===== config.mk =====
export PLATFORM = ihp-sg13g2
export DESIGN_NAME = i2c_transaction_scheduler
export DESIGN_NICKNAME = d
export VERILOG_FILES = /design/src/rtl/i2c_transaction_scheduler.sv
export SDC_FILE = /design/constraint.sdc
export NUM_CORES = 1
export LEC_CHECK = 0
export ABC_AREA = 0
export BUFFER_PORTS_ARGS = -buffer_cell sg13g2_buf_2
export CORE_MARGIN = 30
export CORE_UTILIZATION = 40
export CTS_BUF_LIST = sg13g2_buf_4 sg13g2_buf_8 sg13g2_buf_16
export CTS_CLUSTER_SIZE = 8
export DETAILED_ROUTE_END_ITERATION = 12
export PLACE_DENSITY = 0.67
export SYNTH_ARGS = -nofsm -noshare
export SYNTH_HDL_FRONTEND = slang
export SYNTH_SLANG_ARGS = --single-unit

===== constraint.sdc =====
create_clock -name clock -period 2.85 [get_ports clock]
set_clock_uncertainty 0.2 [all_clocks]
set_input_delay 0.1425 -clock clock [delete_from_list [all_inputs] [get_ports clock]]
set_output_delay 0.1425 -clock clock [all_outputs]
set_load 0.02 [all_outputs]

===== src/rtl/i2c_transaction_scheduler.sv =====
// Purpose: round-robin arbiter granting one of two requesters the shared I2C controller, with watchdog and bus-free gap.
// Latency: grant and Go one cycle after a request is sampled in IDLE; done pulse one cycle after I2CDone (or watchdog expiry).
// Backpressure: requests are levels held until the matching done pulse; a new grant waits for the gap to elapse.
module i2c_transaction_scheduler #(
    parameter int unsigned GAP_CYCLES     = 16,
    parameter int unsigned TIMEOUT_CYCLES = 4096
) (
    input  logic       clock,
    input  logic       Reset,
    input  logic       ReqA,
    input  logic       ReqB,
    input  logic [6:0] AddrA,
    input  logic [6:0] AddrB,
    input  logic       RWA,
    input  logic       RWB,
    input  logic [7:0] WDataA,
    input  logic [7:0] WDataB,
    input  logic       I2CDone,
    input  logic       I2CAckError,
    input  logic [7:0] I2CReadData,
    output logic       Go,
    output logic [6:0] SlaveAddr,
    output logic       ReadOrWrite,
    output logic [7:0] WriteData,
    output logic       GrantA,
    output logic       GrantB,
    output logic       DoneA,
    output logic       DoneB,
    output logic [7:0] RDataOut,
    output logic       Error,
    output logic       TimeOutFlag
);

    // Counters only need to reach their terminal value (N-1).
    localparam int unsigned WD_W  = (TIMEOUT_CYCLES > 2) ? $clog2(TIMEOUT_CYCLES) : 1;
    localparam int unsigned GAP_W = (GAP_CYCLES > 2) ? $clog2(GAP_CYCLES) : 1;
    localparam logic [WD_W-1:0]  WD_LAST  = WD_W'(TIMEOUT_CYCLES - 1);
    localparam logic [GAP_W-1:0] GAP_LAST = GAP_W'(GAP_CYCLES - 1);

    typedef enum logic [1:0] {
        S_IDLE   = 2'd0,
        S_BUSY   = 2'd1,
        S_FINISH = 2'd2,
        S_GAP    = 2'd3
    } state_t;

    state_t             state;
    logic               last_b;    // 1: B was the most recent owner
    logic               owner_b;   // 1: B owns the current transaction
    logic [WD_W-1:0]    wd_cnt;
    logic [GAP_W-1:0]   gap_cnt;
    logic               pick_b;

    // B wins when it is the only requester, or on a tie when A was served last.
    assign pick_b = ReqB && (!ReqA || !last_b);

    // Scheduler FSM with all handshake and datapath outputs registered.
    always_ff @(posedge clock) begin
        if (Reset) begin
            state       <= S_IDLE;
            last_b      <= 1'b1;
            owner_b     <= 1'b0;
            wd_cnt      <= '0;
            gap_cnt     <= '0;
            Go          <= 1'b0;
            SlaveAddr   <= 7'h00;
            ReadOrWrite <= 1'b0;
            WriteData   <= 8'h00;
            GrantA      <= 1'b0;
            GrantB      <= 1'b0;
            DoneA       <= 1'b0;
            DoneB       <= 1'b0;
            RDataOut    <= 8'h00;
            Error       <= 1'b0;
            TimeOutFlag <= 1'b0;
        end else begin
            DoneA <= 1'b0;
            DoneB <= 1'b0;
            case (state)
                S_IDLE: begin
                    if (ReqA || ReqB) begin
                        owner_b     <= pick_b;
                        GrantA      <= !pick_b;
                        GrantB      <= pick_b;
                        Go          <= 1'b1;
                        SlaveAddr   <= pick_b ? AddrB : AddrA;
                        ReadOrWrite <= pick_b ? RWB : RWA;
                        WriteData   <= pick_b ? WDataB : WDataA;
                        wd_cnt      <= '0;
                        state       <= S_BUSY;
                    end
                end
                S_BUSY: begin
                    // A completion on the terminal watchdog cycle still counts as a normal finish.
                    if (I2CDone || (wd_cnt == WD_LAST)) begin
                        if (I2CDone) begin
                            RDataOut <= I2CReadData;
                            Error    <= I2CAckError;
                        end else begin
                            RDataOut    <= 8'h00;
                            Error       <= 1'b1;
                            TimeOutFlag <= 1'b1;
                        end
                        Go     <= 1'b0;
                        GrantA <= 1'b0;
                        GrantB <= 1'b0;
                        DoneA  <= !owner_b;
                        DoneB  <= owner_b;
                        state  <= S_FINISH;
                    end else begin
                        wd_cnt <= wd_cnt + 1'b1;
                    end
                end
                S_FINISH: begin
                    last_b  <= owner_b;
                    gap_cnt <= '0;
                    state   <= S_GAP;
                end
                S_GAP: begin
                    if (gap_cnt == GAP_LAST) begin
                        state <= S_IDLE;
                    end else begin
                        gap_cnt <= gap_cnt + 1'b1;
                    end
                end
                default: state <= S_IDLE;
            endcase
        end
    end

endmodule


==> results of run 1 <==
## flip-flops by register name, summed over array words and instances (netlist names)
signal and cells:
WriteData 8, owner_b 1, wd_cnt 12, DoneA 1
GrantA 1, Error 1, ReadOrWrite 1, Go 1
gap_cnt 4, state 2, TimeOutFlag 1, RDataOut 8
SlaveAddr 7, DoneB 1, last_b 1, GrantB 1
## cells by family (layout without fill, tap and decap cells)
| group | count (synthesis) | count (layout) | synth area share [%] |
|---|---|---|---|
| AND/OR/NAND/NOR | 119 | 119 | 22.1 |
| AO/OA/AOI/OAI | 54 | 54 | 11.5 |
| flip-flops | 51 | 51 | 54.9 |
| buffers and inverters | 31 | 166 | 4.98 |
| multiplexers | 16 | 16 | 6.38 |
| other | 1 | 51 | 0.159 |
## area by class of cell
cell class	count	area (um^2)
Clock buffer	9	131
Clock inverter	5	27.2
Fill cell	615	4770
Inverter	17	92.5
Multi-Input combinational cell	189	1820
Sequential cell	51	2500
Tie cell	51	370
Timing Repair Buffer	135	1520
## per-layer routing
metal / GRT usage (%) / vias to the layer above / share of wire [%]
Metal3: 8.02 / 44 / 44
Metal5: 0 / - / 0
Metal2: 12.9 / 1008 / 54
Metal4: 0 / 0 / 1.8
Metal1: - / 1283 / -
## Yosys cell counts
cell,instances
nand4_1,1
nand2b_2,1
o21ai_1,28
buf_4,1
and2_1,5
a21oi_1,20
nor4_1,1
nand2_1,18
buf_8,1
a221oi_1,6
nand2b_1,2
nor3_1,19
buf_1,7
mux2_1,16
inv_1,17
nor2b_1,4
tiehi,1
nand3_1,9
or2_1,4
nor2_1,48
buf_2,5
and4_1,4
and3_1,2
dfrbpq_1,51
nor3_2,1
## where the power goes
| part | internal, uW | switching, uW |
|---|---|---|
| registers | 1030 | 19.9 |
| clock network | 122 | 156 |
| logic | 124 | 129 |
## worst max path at each step
stage                            from                        end  cells past startpoint
2_1_floorplan  wd_cnt[0]$_SDFFE_PP0P_     wd_cnt[6]$_SDFFE_PP0P_                      7
3_3_place_gp   wd_cnt[0]$_SDFFE_PP0P_   RDataOut[2]$_SDFFE_PP0P_                      5
3_5_place_dp   wd_cnt[0]$_SDFFE_PP0P_   RDataOut[4]$_SDFFE_PP0P_                      5
4_1_cts                          ReqB  WriteData[7]$_SDFFE_PP0P_                      9
5_1_grt                          ReqB  WriteData[5]$_SDFFE_PP0P_                      9
6_report                         ReqB  WriteData[5]$_SDFFE_PP0P_                      9
## worst max-delay path, cell delays in order
cell           delay [ps]
dlygate4sd3_1         360
buf_2                  90
inv_1                  30
a21oi_1               310
buf_1                 290
mux2_1                210
dlygate4sd3_1         380
nor2_1                 60
nor3_1                 40
## repair_timing
action                     in CTS  in global routing
hold endpoints to repair       27                  0
resized for setup               0                  0
setup endpoints to repair       0                  0
hold buffers                   44                  0
## metrics by stage
| step | area, um^2 | power, uW | cells | hold slack [ps] |
|---|---|---|---|---|
| after detailed placement | 5580 | 1270 | 399 | 70.0 |
| after global routing | 6450 | 1640 | 457 | 19.1 |
| after CTS | 6450 | 1590 | 457 | 8.47 |
| after floorplan | 4910 | 1180 | 322 | 38.1 |
| after global placement | 5580 | 1260 | 399 | 67.7 |
| final | 6450 | 1580 | 457 | 26.3 |
==> reports/summary.txt, run 1 <==
most frequent cells in the layout -> 76 x buf_2, 51 x dfrbpq_1, 51 x tiehi
Reg2Reg Depth -> 6
hold crit path type -> in2reg
minimum clock period -> 2010 ps
Worst VDD drop -> 2.75 mV
startpoint types -> primary input
share of the synthesized area in the top cell type -> 54.9%
Finished Core Util -> 57.5%
relative slew slack -> 82.2%
share of post-route cells with drive strength above 1 -> 19.0%
sequential share of the synthesized area -> 54.9%
fmax -> 498 MHz
Synth Register Bits -> 51
Power Density -> 245 mW/mm^2
period utilization -> 70.5%
Worst-path clk slew -> 50 ps
CTS tree -> built
Setup-failing EPs final -> 0
initial antenna violation count -> 0
total number of vias -> 2335
worst-case clock buffer depth -> 2
largest net degree at the start of global routing -> 9
gpl congestion -> 0.546
reg2reg start -> last_b$_SDFFE_PP1P_
Setup TNS -> 0 ps
Detail Route Metal3 WL -> 4630 um
synth unique cells -> 25
CP arrival -> 1920 ps
io pins -> 77
ANT cells -> 0
Post-DRT Antenna Nets -> 0
Root Driver -> buf_4
pins over their fanout limit -> 0
DR WL/cell -> 23.2 um
Die ar. -> 0.0278 mm^2
final hold violations -> 0
Worst Path Max Fanout -> 8
Well Taps -> 0
Mapped Area -> 0.00455 mm^2
hold endpoint -> Error$_SDFFE_PP0P_
Avg Inst Size Synth -> 16.7 um^2
via density per instance -> 5.11
clk sinks -> 51
total CTS buffers -> 9
CP Data Required Time -> 2760 ps
Max Cap Viol -> 0
status -> completed
max-slew violations -> 0
Synth area leaders -> dfrbpq_1 55%, nor2_1 7.7%, mux2_1 6.4%, o21ai_1 5.6%, a21oi_1 4.0%
area leader, netlist -> dfrbpq_1
pre-CTS setup slack -> 1240 ps
setup ws final -> 841 ps
die span in y -> 167 um
total gr overflow -> 0
CTS H-tree depth -> 3
cell count after synthesis -> 272
first-pass GRT wire length -> 16000 um
die width -> 167 um
Post-Route WL -> 10600 um
NumNets Final -> 500
Tightest Pin Transition -> 446 ps
Tot GR Track Use -> 5.09%
row count -> 28
Leakage -> 0.336 uW
R2R setup slack -> 1040 ps
reg2reg end -> WriteData[5]$_SDFFE_PP0P_
Starting Density -> 40.5%
number of DRC markers in iteration 0 -> 110
RSZ-0062 raised after global routing -> no
Setup Fix Bufs, Post-CTS -> 0
DP Wirelength -> 7890 um
CP Capture Type -> register
clock latency on the worst-skew pair -> 230 ps
Warnings, synthesis -> 1
crit path kind -> in2reg
Area Overhead vs Synth -> 41.8%
hold_sp -> I2CDone
WL Metal2 -> 5760 um
Hold Crit Depth -> 4
vias in the first global route -> 2416
1st-pass router iterations -> 4
PortBufs -> 76
commonest non-fill, non-tap cell in the layout -> buf_2
DRC Markers -> 0
WL Metal4 -> 195 um
CORE AREA -> 0.0112 mm^2
Power figures use the tool's default switching activity.
==> run 2: changes to the inputs <==
Settings changed: ABC_AREA 0 to 1.
Clock period 2.85 ns to 1.9 ns, I/O delays scaled along.
==> reports/summary.txt, run 2 <==
Root Driver -> buf_4 (unchanged)
total number of vias -> 2541 (was 2335)
Finished Core Util -> 60.3% (was 57.5%)
PortBufs -> 76 (unchanged)
Max Cap Viol -> 0 (unchanged)
CORE AREA -> 0.0108 mm^2 (was 0.0112 mm^2)
Worst-path clk slew -> 40 ps (was 50 ps)
footprint of the multi-input gates -> 0.00173 mm^2 (was 0.00182 mm^2)
clk sinks -> 51 (unchanged)
CP Capture Type -> register (unchanged)
Finished Layout Cells -> 492 (was 457)
buffers and inverters on the worst path -> 1 (was 5)
Die ar. -> 0.0275 mm^2 (was 0.0278 mm^2)
Area Overhead vs Synth -> 44.7% (was 41.8%)
largest net degree at the start of global routing -> 9 (unchanged)
DP Wirelength -> 8300 um (was 7890 um)
Warnings, synthesis -> 1 (unchanged)
worst-case clock buffer depth -> 2 (unchanged)
final hold violations -> 0 (unchanged)
period utilization -> 92.6%
ys flop type -> dfrbpq_1 (unchanged)
Avg Inst Size Synth -> 15.1 um^2 (was 16.7 um^2)
CTS tree -> built (unchanged)
row count -> 27 (was 28)
share of the synthesized area in the top cell type -> 55.7% (was 54.9%)
die span in y -> 166 um (was 167 um)
Leakage -> 0.304 uW (was 0.336 uW)
Worst Path Max Fanout -> 8 (unchanged)
Tightest Pin Transition -> 487 ps (was 446 ps)
count leader, synth -> nor2_1 (was dfrbpq_1)
Detail Route Metal3 WL -> 4690 um (was 4630 um)
hold crit path type -> reg2reg (was in2reg)
die width -> 166 um (was 167 um)
fmax -> 568 MHz
status -> completed (unchanged)
clock latency on the worst-skew pair -> 240 ps (was 230 ps)
Synth Register Bits -> 51 (unchanged)
minimum clock period -> 1760 ps
Setup-failing EPs final -> 0 (unchanged)
most frequent cells after synthesis -> 55 x nor2_1, 53 x nand2_1, 51 x dfrbpq_1 (was 51 x dfrbpq_1, 48 x nor2_1, 28 x o21ai_1)
DRC Markers -> 0 (unchanged)
most frequent cells in the layout -> 78 x buf_2, 53 x nand2_1, 53 x nor2_1 (was 76 x buf_2, 51 x dfrbpq_1, 51 x tiehi)
Synth area leaders -> dfrbpq_1 56%, nor2_1 8.9%, nand2_1 8.6%, o21ai_1 7.9%, a21oi_1 4.0% (was dfrbpq_1 55%, nor2_1 7.7%, mux2_1 6.4%, o21ai_1 5.6%, a21oi_1 4.0%)
first-pass GRT wire length -> 17400 um (was 16000 um)
cell mode on critical path -> o21ai_1 (was dlygate4sd3_1)
share of post-route cells with drive strength above 1 -> 18.9% (was 19.0%)
CP arrival -> 1670 ps (was 1920 ps)
dpl cells -> 432 (was 399)
biggest regs -> wd_cnt: 12 flops, RDataOut: 8 flops, WriteData: 8 flops (unchanged)
# fillers -> 588 (was 615)
register bank with the most flops -> wd_cnt (unchanged)
CP delay by family, top -> compound AO/OA/AOI/OAI gates (was buffers and inverters)
commonest non-fill, non-tap cell in the layout -> buf_2 (unchanged)
io pins -> 77 (unchanged)
total gr overflow -> 0 (unchanged)
Tot GR Track Use -> 5.61% (was 5.09%)
gpl congestion -> 0.559 (was 0.546)
pins over their fanout limit -> 0 (unchanged)
Power Density -> 379 mW/mm^2 (was 245 mW/mm^2)
Power, Total -> 2460 uW (was 1580 uW)
Worst VDD drop -> 6.04 mV (was 2.75 mV)
cell count after synthesis -> 297 (was 272)
initial antenna violation count -> 0 (unchanged)
sequential share of the synthesized area -> 55.7% (was 54.9%)
crit path max-delay cell type -> dlygate4sd3_1 (unchanged)
crit-path max cell delay -> 400 ps (was 380 ps)
startpoint types -> register (was primary input)
max-slew violations -> 0 (unchanged)
vias in the first global route -> 2556 (was 2416)
total CTS buffers -> 9 (unchanged)
ANT cells -> 0 (unchanged)
max FFs per register -> 12 (unchanged)
synth unique cells -> 21 (was 25)
NumNets Final -> 535 (was 500)
Post-Route WL -> 11300 um (was 10600 um)
number of DRC markers in iteration 0 -> 86 (was 110)
CTS H-tree depth -> 3 (unchanged)
crit path kind -> reg2reg (was in2reg)
CP Data Required Time -> 1810 ps (was 2760 ps)
critical path, cell by cell -> nor2_1, o21ai_1, nor2_2, o21ai_1, o21ai_1, dlygate4sd3_1 (was dlygate4sd3_1, buf_2, inv_1, a21oi_1, buf_1, mux2_1, dlygate4sd3_1, nor2_1, nor3_1)
Post-DRT Antenna Nets -> 0 (unchanged)
Well Taps -> 0 (unchanged)
relative slew slack -> 80.6% (was 82.2%)
1st-pass router iterations -> 5 (was 4)
Starting Density -> 41.6% (was 40.5%)
Mapped Area -> 0.00449 mm^2 (was 0.00455 mm^2)
area leader, netlist -> dfrbpq_1 (unchanged)
FF/Latch Area -> 0.00250 mm^2 (unchanged)
via density per instance -> 5.16 (was 5.11)
WL Metal4 -> 196 um (was 195 um)
DR WL/cell -> 23.0 um (was 23.2 um)
WL Metal2 -> 6390 um (was 5760 um)
## run 2: logic make-up after synthesis
group                  synth area share, %
AND/OR/NAND/NOR                       24.5
flip-flops                            55.7
other                                0.162
AO/OA/AOI/OAI                         13.9
buffers and inverters                 5.82
## run 2: cell type report
class	instances	share of cell area [%]
Clock buffer	9	2.01
Clock inverter	5	0.419
Inverter	26	2.18
Multi-Input combinational cell	207	26.6
Timing Repair Buffer	143	24.6
Sequential cell	51	38.5
Tie cell	51	5.70
## run 2: worst paths after layout
path | start | endpoint | slack [ps] | cells past startpoint
max reg2reg | state[1]$_SDFFE_PP0P_ | ReadOrWrite$_SDFFE_PP0P_ | 140 | 6
max | state[1]$_SDFFE_PP0P_ | ReadOrWrite$_SDFFE_PP0P_ | 140 | 6
min reg2reg | gap_cnt[1]$_SDFFE_PP0P_ | gap_cnt[1]$_SDFFE_PP0P_ | 80 | 2
min | gap_cnt[1]$_SDFFE_PP0P_ | gap_cnt[1]$_SDFFE_PP0P_ | 80 | 2
## run 2: layer usage
layer,vias to the layer above,part of all wire [%],GRT usage (%)
Metal1,1348,-,-
Metal2,1141,57,15.0
Metal3,50,41,8.22
Metal4,2,1.7,0
Metal5,-,0.14,0
## run 2: metrics by stage
step | TNS, ps | hold slack, ps | instance area (um^2) | setup slack [ps]
after global routing | -4.12 | 102 | 6490 | -4.12
after floorplan | 0 | 23.4 | 4850 | 291
after global placement | 0 | 71.7 | 5580 | 271
after detailed placement | 0 | 74.8 | 5580 | 176
final | 0 | 82.8 | 6490 | 141
after CTS | 0 | 77.7 | 6480 | 66.8
## run 2: worst min-delay path, delay by kind of cell (launching register included)
family	cells	cell delay, ps
flops	1	180
simple gates	1	30
compound gates	1	40
## run 2: timing repair
action                                  4_1_cts  5_1_grt
setup buffers                                 0        0
hold buffers                                 46        0
gates resized for setup                       0        3
hold endpoints to repair                     32        0
endpoints found under the setup margin        0        8
## run 2: power by group
part	switching, uW	total (uW)	internal, uW
sequential	37.5	1610	1580
clock	233	416	183
combinational	242	432	190
==> run 3: changes to the inputs <==
Clock period 1.9 ns to 2.1 ns, I/O delays scaled along.
==> reports/summary.txt, run 3 (same netlist as run 2, synthesis figures left out) <==
relative slew slack -> 85.0% (was 80.6%)
clock latency on the worst-skew pair -> 230 ps (was 240 ps)
max-slew violations -> 0 (unchanged)
status -> completed (unchanged)
reg2reg start -> wd_cnt[1]$_SDFFE_PP0P_ (was state[1]$_SDFFE_PP0P_)
vias in the first global route -> 2510 (was 2556)
critical path, cell by cell -> nand2_2, nor3_2, nand4_1, nor3_2, nand4_1, nand2_1, nand2_1, buf_1, a22oi_1, nor2_1 (was nor2_1, o21ai_1, nor2_2, o21ai_1, o21ai_1, dlygate4sd3_1)
total CTS buffers -> 9 (unchanged)
Reg2Reg Depth -> 10 (was 6)
period utilization -> 91.9% (was 92.6%)
startpoint types -> register (unchanged)
total number of vias -> 2441 (was 2541)
worst-case clock buffer depth -> 2 (unchanged)
Setup TNS -> 0 ps (unchanged)
CORE AREA -> 0.0108 mm^2 (unchanged)
Max Cap Viol -> 0 (unchanged)
CP Capture Type -> register (unchanged)
Worst-path clk slew -> 50 ps (was 40 ps)
hold_sp -> gap_cnt[1]$_SDFFE_PP0P_ (unchanged)
die span in y -> 166 um (unchanged)
fmax -> 518 MHz (was 568 MHz)
Setup-failing EPs final -> 0 (unchanged)
commonest non-fill, non-tap cell in the layout -> buf_2 (unchanged)
Die ar. -> 0.0275 mm^2 (unchanged)
Leakage -> 0.307 uW (was 0.304 uW)
biggest regs -> wd_cnt: 12 flops, RDataOut: 8 flops, WriteData: 8 flops (unchanged)
crit-path max cell delay -> 220 ps (was 400 ps)
CP arrival -> 1850 ps (was 1670 ps)
Tot GR Track Use -> 5.20% (was 5.61%)
DP Wirelength -> 8180 um (was 8300 um)
crit path max-delay cell type -> nand4_1 (was dlygate4sd3_1)
Root Driver -> buf_4 (unchanged)
largest net degree at the start of global routing -> 9 (unchanged)
PortBufs -> 76 (unchanged)
CTS H-tree depth -> 3 (unchanged)
Post-Route WL -> 10700 um (was 11300 um)
gpl congestion -> 0.556 (was 0.559)
CTS tree -> built (unchanged)
share of post-route cells with drive strength above 1 -> 18.4% (was 18.9%)
initial antenna violation count -> 0 (unchanged)
number of DRC markers in iteration 0 -> 132 (was 86)
NumNets Final -> 531 (was 535)
Finished Core Util -> 59.8% (was 60.3%)
most frequent cells in the layout -> 76 x buf_2, 54 x nor2_1, 53 x nand2_1 (was 78 x buf_2, 53 x nand2_1, 53 x nor2_1)
Worst Path Max Fanout -> 8 (unchanged)
die width -> 166 um (unchanged)
DR WL/cell -> 21.8 um (was 23.0 um)
register bank with the most flops -> wd_cnt (unchanged)
clk sinks -> 51 (unchanged)
via density per instance -> 5.00 (was 5.16)
Well Taps -> 0 (unchanged)
Tightest Pin Transition -> 377 ps (was 487 ps)
Starting Density -> 41.6% (unchanged)
io pins -> 77 (unchanged)
row count -> 27 (unchanged)
RSZ-0062 raised after global routing -> no
first-pass GRT wire length -> 16400 um (was 17400 um)
max FFs per register -> 12 (unchanged)
ANT cells -> 0 (unchanged)
Power Density -> 346 mW/mm^2 (was 379 mW/mm^2)
CP Data Required Time -> 2010 ps (was 1810 ps)
Post-DRT Antenna Nets -> 0 (unchanged)
worst setup path start -> wd_cnt[1]$_SDFFE_PP0P_ (was state[1]$_SDFFE_PP0P_)
crit path kind -> reg2reg (unchanged)
Worst VDD drop -> 3.82 mV (was 6.04 mV)
total gr overflow -> 0 (unchanged)
1st-pass router iterations -> 4 (was 5)
Area Overhead vs Synth -> 43.7% (was 44.7%)
minimum clock period -> 1930 ps (was 1760 ps)
Hold Crit Depth -> 2 (unchanged)
final hold violations -> 0 (unchanged)
hold crit path type -> reg2reg (unchanged)
pins over their fanout limit -> 0 (unchanged)
DRC Markers -> 0 (unchanged)
run 3: cell count changes in the layout (fill, tap and decap cells not counted):
cell,before,now
buf_1,19,18
nor2_1,53,54
nor2_2,2,1
dlygate4sd3_1,46,45
buf_2,78,76
run 3: area by class of cell:
type / count / area [um^2]
Multi-Input combinational cell: 207 / 1730
Fill cell: 580 / 4330
Inverter: 26 / 142
Clock inverter: 5 / 27.2
Tie cell: 51 / 370
Clock buffer: 9 / 131
Timing Repair Buffer: 139 / 1550
Sequential cell: 51 / 2500
run 3: routing by layer:
| metal | track usage, % | up-vias | wire length (um) |
|---|---|---|---|
| Metal1 | - | 1336 | - |
| Metal2 | 13.2 | 1051 | 5820 |
| Metal3 | 7.86 | 52 | 4490 |
| Metal4 | 0.398 | 2 | 347 |
| Metal5 | 0 | - | 1 |
run 3: stage by stage:
step	hold WS [ps]	total power [uW]	setup WS, ps	cells	instance area (um^2)
floorplan	33.4	1670	491	347	4850
global route	103	2320	1.31	488	6450
finish	87.0	2230	169	488	6450
detailed placement	77.3	1790	179	428	5540
global placement	72.3	1790	297	428	5540
CTS	90.6	2240	133	487	6440
run 3: worst max-delay path, delay by kind of cell (launching register included):
family	cells	cell delay, ps
compound gates	1	110
simple gates	8	1090
flops	1	210
buf+inv	1	210
run 3: worst paths after layout:
path	slack (ps)	endpoint
worst max-delay path	170	RDataOut[3]$_SDFFE_PP0P_
worst min register to register	90	gap_cnt[1]$_SDFFE_PP0P_
worst min-delay path	90	gap_cnt[1]$_SDFFE_PP0P_
worst max register to register	170	RDataOut[3]$_SDFFE_PP0P_
run 3: repair_timing:
action / 4_1_cts / 5_1_grt
hold buffers: 45 / 0
endpoints found under the hold margin: 32 / 0
setup buffers: 0 / 1
setup endpoints to repair: 0 / 4
gates resized for setup: 0 / 1
run 3: where the power goes:
part / total (uW) / internal (uW) / switching (uW)
Sequential: 1460 / 1430 / 33.5
Clock: 374 / 165 / 209
Combinational: 395 / 182 / 212
